## src/rtl/wb_arbiter_pkg.sv

```systemverilog
// wb_arbiter_pkg: shared widths and result-source encoding for the writeback arbiter
package wb_arbiter_pkg;
  localparam int WORD = 32;
  localparam int REG_LOG = 5;
  typedef enum logic [1:0] {SRC_ALU = 2'd0, SRC_LSU = 2'd1, SRC_MDU = 2'd2} src_e;
endpackage

```

## src/rtl/wb_rr_pick.sv

```systemverilog
// wb_rr_pick: 2-way round-robin picker, req[0]=LSU, req[1]=MDU, ptr=1 favours MDU
module wb_rr_pick (
  input  logic [1:0] req,
  input  logic       ptr,
  output logic [1:0] grant,
  output logic       ptr_next
);
  always_comb begin
    grant = &req ? (ptr ? 2'b10 : 2'b01) : req;
    ptr_next = &req ? ~ptr : ptr;
  end
endmodule

```

## src/rtl/wb_arbiter.sv

```systemverilog
// wb_arbiter: ALU-priority writeback arbiter with LSU/MDU round-robin; WB_STALL_CNT_EN adds wb_stall_cnt
module wb_arbiter
  import wb_arbiter_pkg::*;
(
  input  logic               clk,
  input  logic               rst,
  input  logic               alu_valid,
  input  logic [REG_LOG-1:0] alu_rd,
  input  logic [WORD-1:0]    alu_data,
  input  logic               lsu_valid,
  input  logic [REG_LOG-1:0] lsu_rd,
  input  logic [WORD-1:0]    lsu_data,
  output logic               lsu_ready,
  input  logic               mdu_valid,
  input  logic [REG_LOG-1:0] mdu_rd,
  input  logic [WORD-1:0]    mdu_data,
  output logic               mdu_ready,
  output logic               RFWrite,
  output logic [REG_LOG-1:0] rd,
  output logic [WORD-1:0]    rd_WriteData,
  output logic               wb_idle
`ifdef WB_STALL_CNT_EN
  ,
  output logic [WORD-1:0]    wb_stall_cnt
`endif
);
  logic               ptr_q, ptr_d, rr_ptr_next, rr_en, acc;
  logic [1:0]         grant;
  src_e               acc_src;
  logic [REG_LOG-1:0] acc_rd, rd_q, rd_d;
  logic [WORD-1:0]    acc_data, data_q, data_d;
  logic               rf_write_q, rf_write_d;
  wb_rr_pick u_pick (
    .req      ({mdu_valid, lsu_valid}),
    .ptr      (ptr_q),
    .grant    (grant),
    .ptr_next (rr_ptr_next)
  );
  // The pointer only advances in ALU-free cycles, so a contended grant that is vetoed by the ALU does not count.
  always_comb begin
    rr_en = !rst && !alu_valid;
    lsu_ready = rr_en && grant[0];
    mdu_ready = rr_en && grant[1];
    acc = !rst && (alu_valid || lsu_ready || mdu_ready);
    acc_src = alu_valid ? SRC_ALU : (grant[1] ? SRC_MDU : SRC_LSU);
    acc_rd = acc_src == SRC_ALU ? alu_rd : (acc_src == SRC_MDU ? mdu_rd : lsu_rd);
    acc_data = acc_src == SRC_ALU ? alu_data : (acc_src == SRC_MDU ? mdu_data : lsu_data);
    ptr_d = rr_en ? rr_ptr_next : ptr_q;
    rf_write_d = acc && |acc_rd;
    rd_d = acc ? acc_rd : rd_q;
    data_d = acc ? acc_data : data_q;
    wb_idle = rst || !(alu_valid || lsu_valid || mdu_valid || rf_write_q);
  end
  always_ff @(posedge clk) begin
    if (rst) begin
      ptr_q <= 1'b0;
      rf_write_q <= 1'b0;
      rd_q <= '0;
      data_q <= '0;
    end else begin
      ptr_q <= ptr_d;
      rf_write_q <= rf_write_d;
      rd_q <= rd_d;
      data_q <= data_d;
    end
  end
  assign RFWrite = rf_write_q;
  assign rd = rd_q;
  assign rd_WriteData = data_q;
`ifdef WB_STALL_CNT_EN
  logic [WORD-1:0] stall_cnt_q, stall_cnt_d;
  always_comb begin
    stall_cnt_d = ((lsu_valid && !lsu_ready) || (mdu_valid && !mdu_ready)) && !(&stall_cnt_q)
                  ? stall_cnt_q + 1'b1 : stall_cnt_q;
  end
  always_ff @(posedge clk) begin
    if (rst) stall_cnt_q <= '0;
    else stall_cnt_q <= stall_cnt_d;
  end
  assign wb_stall_cnt = stall_cnt_q;
`endif
endmodule

```

## config.mk

```make
export PLATFORM = asap7
export DESIGN_NAME = wb_arbiter
export DESIGN_NICKNAME = d
export VERILOG_FILES = /design/src/rtl/wb_arbiter_pkg.sv /design/src/rtl/wb_rr_pick.sv /design/src/rtl/wb_arbiter.sv
export SDC_FILE = /design/constraint.sdc
export NUM_CORES = 1
export LEC_CHECK = 0
export ABC_AREA = 1
export BUFFER_PORTS_ARGS = -buffer_cell BUFx4_ASAP7_75t_R
export CAP_MARGIN = 20
export CORE_MARGIN = 1
export CORE_UTILIZATION = 27
export CORNER = WC
export CTS_CLUSTER_DIAMETER = 25
export DETAILED_ROUTE_END_ITERATION = 10
export PLACE_DENSITY = 0.64
export SYNTH_ARGS = -nofsm -noshare
export SYNTH_HDL_FRONTEND = slang
export SYNTH_SLANG_ARGS = --single-unit
```

## constraint.sdc

```tcl
# times in ps, capacitances in fF
create_clock -name clk -period 725 [get_ports clk]
set_input_delay 72.5 -clock clk [delete_from_list [all_inputs] [get_ports clk]]
set_output_delay 72.5 -clock clk [all_outputs]
set_load 0.5 [all_outputs]
```

[Word-level counts from Yosys, hierarchy flattened]
Cells that the tools add are included.
Word-level totals
  output and inout port bits: 41
  bits of input ports: 116
  register bits: 39
Cells by class
  reduce and logical (&&, ||, !) cells: 18
  eq/ne operators: 1
  bitwise operators: 1
  mux-type cells: 8
Operators with widths (number)
  $mux 32: 2
  $mux 5: 2
  $mux 2: 4
  $logic_or 1x1->1: 6
  $logic_and 1x1->1: 5
  $reduce_or 5->1: 1
  $logic_not 1->1: 3
  $reduce_and 3->1: 1
  $eq 2x2->1 const B: 1
  $logic_not 2->1: 1
  $reduce_and 2->1: 1
  $not 1->1: 1

[Logic depth before layout (Yosys ltp)]
  depth in word-level cells: 9
  depth in mapped cells: 8
  gate-level depth less buffers: 6

[By module]
From an unflattened synthesis, not the netlist that was laid out.
Unflattened totals
  cell total of the unflattened synthesis: 275
  area, all modules: 34.730 um^2
By module, submodules not included
  wb_arbiter: cells an instance 269, instances 1, area each 34.103 um^2
  wb_rr_pick: cells an instance 6, instances 1, area each 0.627 um^2

[Least setup slack after synthesis]
No wires, ideal clock.
  kind: input -> output
  start point: input port rst
  end point: output port lsu_ready
  path slack: 379.6 ps
  path buffers: 2
  stages: 6
  arrival time: 272.9 ps
  required time: 652.5 ps
  cells stage by stage: BUFx6f > INVx1 > NAND2x1 > INVx1 > OA211x2 > BUFx2
Between the ends
  longest elaborated chain between the ends: 3
RTL lines
  start: declaration: line wb_arbiter.sv:6  | input logic rst,
  $logic_not 1->1: line wb_arbiter.sv:41  | rr_en = !rst && !alu_valid;
  $logic_and 1x1->1: line wb_arbiter.sv:41
  $logic_and 1x1->1: line wb_arbiter.sv:42  | lsu_ready = rr_en && grant[0];
  end: declaration: line wb_arbiter.sv:13  | output logic lsu_ready,
No other way between the ends.

[Worst setup path after layout]
  start point: input port alu_valid
  end point: output port lsu_ready
Between the ends
  longest elaborated chain between the ends: 3
RTL lines
  start: declaration: line wb_arbiter.sv:7  | input logic alu_valid,
  $logic_not 1->1: line wb_arbiter.sv:41
  $logic_and 1x1->1: line wb_arbiter.sv:41
  $logic_and 1x1->1: line wb_arbiter.sv:42
No other way between the ends.

==> flow_summary.json <==
{
  "dr_total_vias": 3183,
  "drtPass1Iterations": 2,
  "ant_nets": 0,
  "numClockSinks": 39,
  "min_period_ps": 513,
  "dp_cells": 529,
  "avgRoutedWirePerCell_um": 1.96,
  "first_global_vias": 3376,
  "worst_ir_drop_vdd_uv": 785,
  "outcome": "complete, no violations",
  "gr-total-overflow": 0,
  "fin_total_pwr_uw": 139,
  "syn2layout_area_growth_pct": 43.3,
  "worst_hold_path.num_cells": 2,
  "port_buffers": 156,
  "power_leakage_uw": 0.670,
  "finalSetupViolations": 0,
  "cp.arrival_ps": 440,
  "most-common-layout-cells": "BUFx4 (161), INVx1 (44), DFFHQNx1 (39)",
  "final_nets": 564,
  "layout_commonest_cell": "BUFx4",
  "min_path_type": "in -> reg",
  "slew-limit-headroom_pct": 25.7,
  "drv_slew": 0,
  "initial_core_util_pct": 27.4,
  "reg2reg_setup_slack_ps": 240,
  "ys_ff_latch": 39,
  "cp_num_buf_inv": 4,
  "clkPwrFrac_pct": 24.0,
  "grt_pass1_wl_um": 1650,
  "setup_tns_ps": 0,
  "cp_top_family": "buffers and inverters",
  "cts_tree": "built",
  "fmax_ghz": 1.95,
  "cts_root_buffer": "BUFx4",
  "hpwl_um": 867,
  "seqPwrFrac_pct": 41.2,
  "synth_ff_type": "DFFHQNx1",
  "power.switching_uw": 39.6,
  "cp_common_cell": "BUFx4",
  "instances_no_fill": 537,
  "synthArstFlopShare_pct": 0,
  "drive_gt1_share_pct": 47.2,
  "clkTransAtPathRegs_ps": 35,
  "syn-num-nets": 419,
  "grt_use_m3_pct": 12.0,
  "finalCoreUtilization_pct": 39.3,
  "netlist_area_um2": 39.1,
  "min_period_over_period_pct": 70.7,
  "yosysSeqAreaShare_pct": 29.1,
  "cp.depth": 6,
  "grt_max_degree": 35,
  "r2r_cells": 6,
  "cts_buffer_depth": 2,
  "dieArea_um2": 197,
  "grt_util_m4_pct": 3.07,
  "p_int_uw": 99.0,
  "worstMarginPinSlew_ps": 238,
  "gr-usage-m2_pct": 14.5,
  "sw_frac_of_total_pct": 28.4,
  "maxCapViolCount": 0,
  "endpoint_kind": "output pin",
  "multiInputGateArea_um2": 22.7,
  "crit_type": "in -> out",
  "core_um2": 142,
  "synth_warnings": 1,
  "fillers": 741,
  "p_comb_share_pct": 34.8,
  "gr-max-usage-layer": "M2",
  "grt_usage_pct": 6.66,
  "ys_types": 25,
  "crit_chain": "BUFx4 -> INVx3 -> NAND2x1 -> INVx1 -> OA211x2 -> BUFx4",
  "gp_congestion": 0.560,
  "htreeDepth": 2,
  "die_w_um": 14.0,
  "cp.required_ps": 653,
  "cts_buffers": 5,
  "syn_avg_cell_area_um2": 0.129,
  "fin_hold_ws_ps": 28.3,
  "die_h_um": 14.0,
  "p_per_area_nw_per_um2": 2490,
  "cp-start-kind": "primary input",
  "syn_inst": 303,
  "row_count": 44,
  "antenna_cells": 0,
  "crit_fanout": 34,
  "ios": 157,
  "grt_setup_unrepaired": "no",
  "skew_ps": 4.30,
  "cts_hold_buf": 0,
  "cts_setup_buffers": 0,
  "via_per_inst": 5.93,
  "hold_viol": 0,
  "cpPeakStageDelay_ps": 97,
  "drc": 0,
  "drtIter0Drc": 19,
  "finalWirelength_um": 1050,
  "cp_slowest_cell": "INVx3",
  "clock_latency_ps": 80,
  "seqCellArea_um2": 11.4,
  "postCtsResizedCells": 0
}
[registers in the layout (all words and copies together) (netlist names)]
signal        cells
rd_WriteData     32
rd                5
ptr_q             1
RFWrite           1
[power groups by stage]
stage	clock network (µW)	logic [µW]	registers, µW
after global placement	0	48.7	59.2
after CTS	34.6	49.1	57.4
after floorplan	0	27.5	59.0
after detailed placement	0	48.9	59.3
after global routing	36.4	51.2	57.6
final	33.5	48.4	57.4
[worst reg2reg max path: cells and delay by family, from the launching register on]
kind	cells	stage delay, ps
and+or+nand+nor	3	189
AOI/OAI and AO/OA	2	51
buffers and inverters	1	106
DFF	1	115
[final cells by class]
| cell class | instances | share of cell area, % |
|---|---|---|
| Inverter | 46 | 3.70 |
| Timing Repair Buffer | 162 | 29.3 |
| Sequential cell | 39 | 20.3 |
| Clock buffer | 7 | 1.48 |
| Multi-Input combinational cell | 194 | 40.5 |
| Tap cell | 88 | 4.58 |
| Clock inverter | 1 | 0.130 |
[logic make-up after synthesis]
kind of cell,synth area share (%)
buf+inv,12.9
flops,29.1
simple gates,17.4
compound gates,40.6
[Yosys cell counts, types with 2 or more instances]
library cell  number  area (µm²)
AND2x2            25        2.19
AO21x1             4       0.350
AOI211x1          25        4.37
AOI21x1           18        2.10
AOI22x1            2       0.292
BUFx12f            3       0.787
BUFx2              6       0.437
BUFx3              7       0.612
BUFx6f             7        1.02
DFFHQNx1          39        11.4
INVx1             44        1.92
NAND2x1           22        1.92
NOR2x1            23        2.01
OA21x2            11        1.12
OAI21x1           33        3.85
OAI22x1           25        3.65
[through the flow]
stage / setup slack, ps / area [µm²]
after detailed placement: 188 / 55.1
after CTS: 210 / 56.0
after global placement: 197 / 55.1
final: 212 / 56.0
after global routing: 194 / 56.0
after floorplan: 380 / 39.1
[worst paths after layout]
check	to	from
worst max-delay path	lsu_ready	alu_valid
worst min register to register	rd_WriteData[9]	rd_WriteData[9]
worst min-delay path	rd_WriteData[1]	rst
worst max register to register	rd_WriteData[13]	ptr_q
[routing by layer]
metal / up-vias / wire length, µm
M7: - / 0
M6: 0 / 0
M5: 0 / 85
M4: 89 / 102
M3: 193 / 446
M2: 1599 / 417
M1: 1302 / -
(Power assumes the default switching activity.)
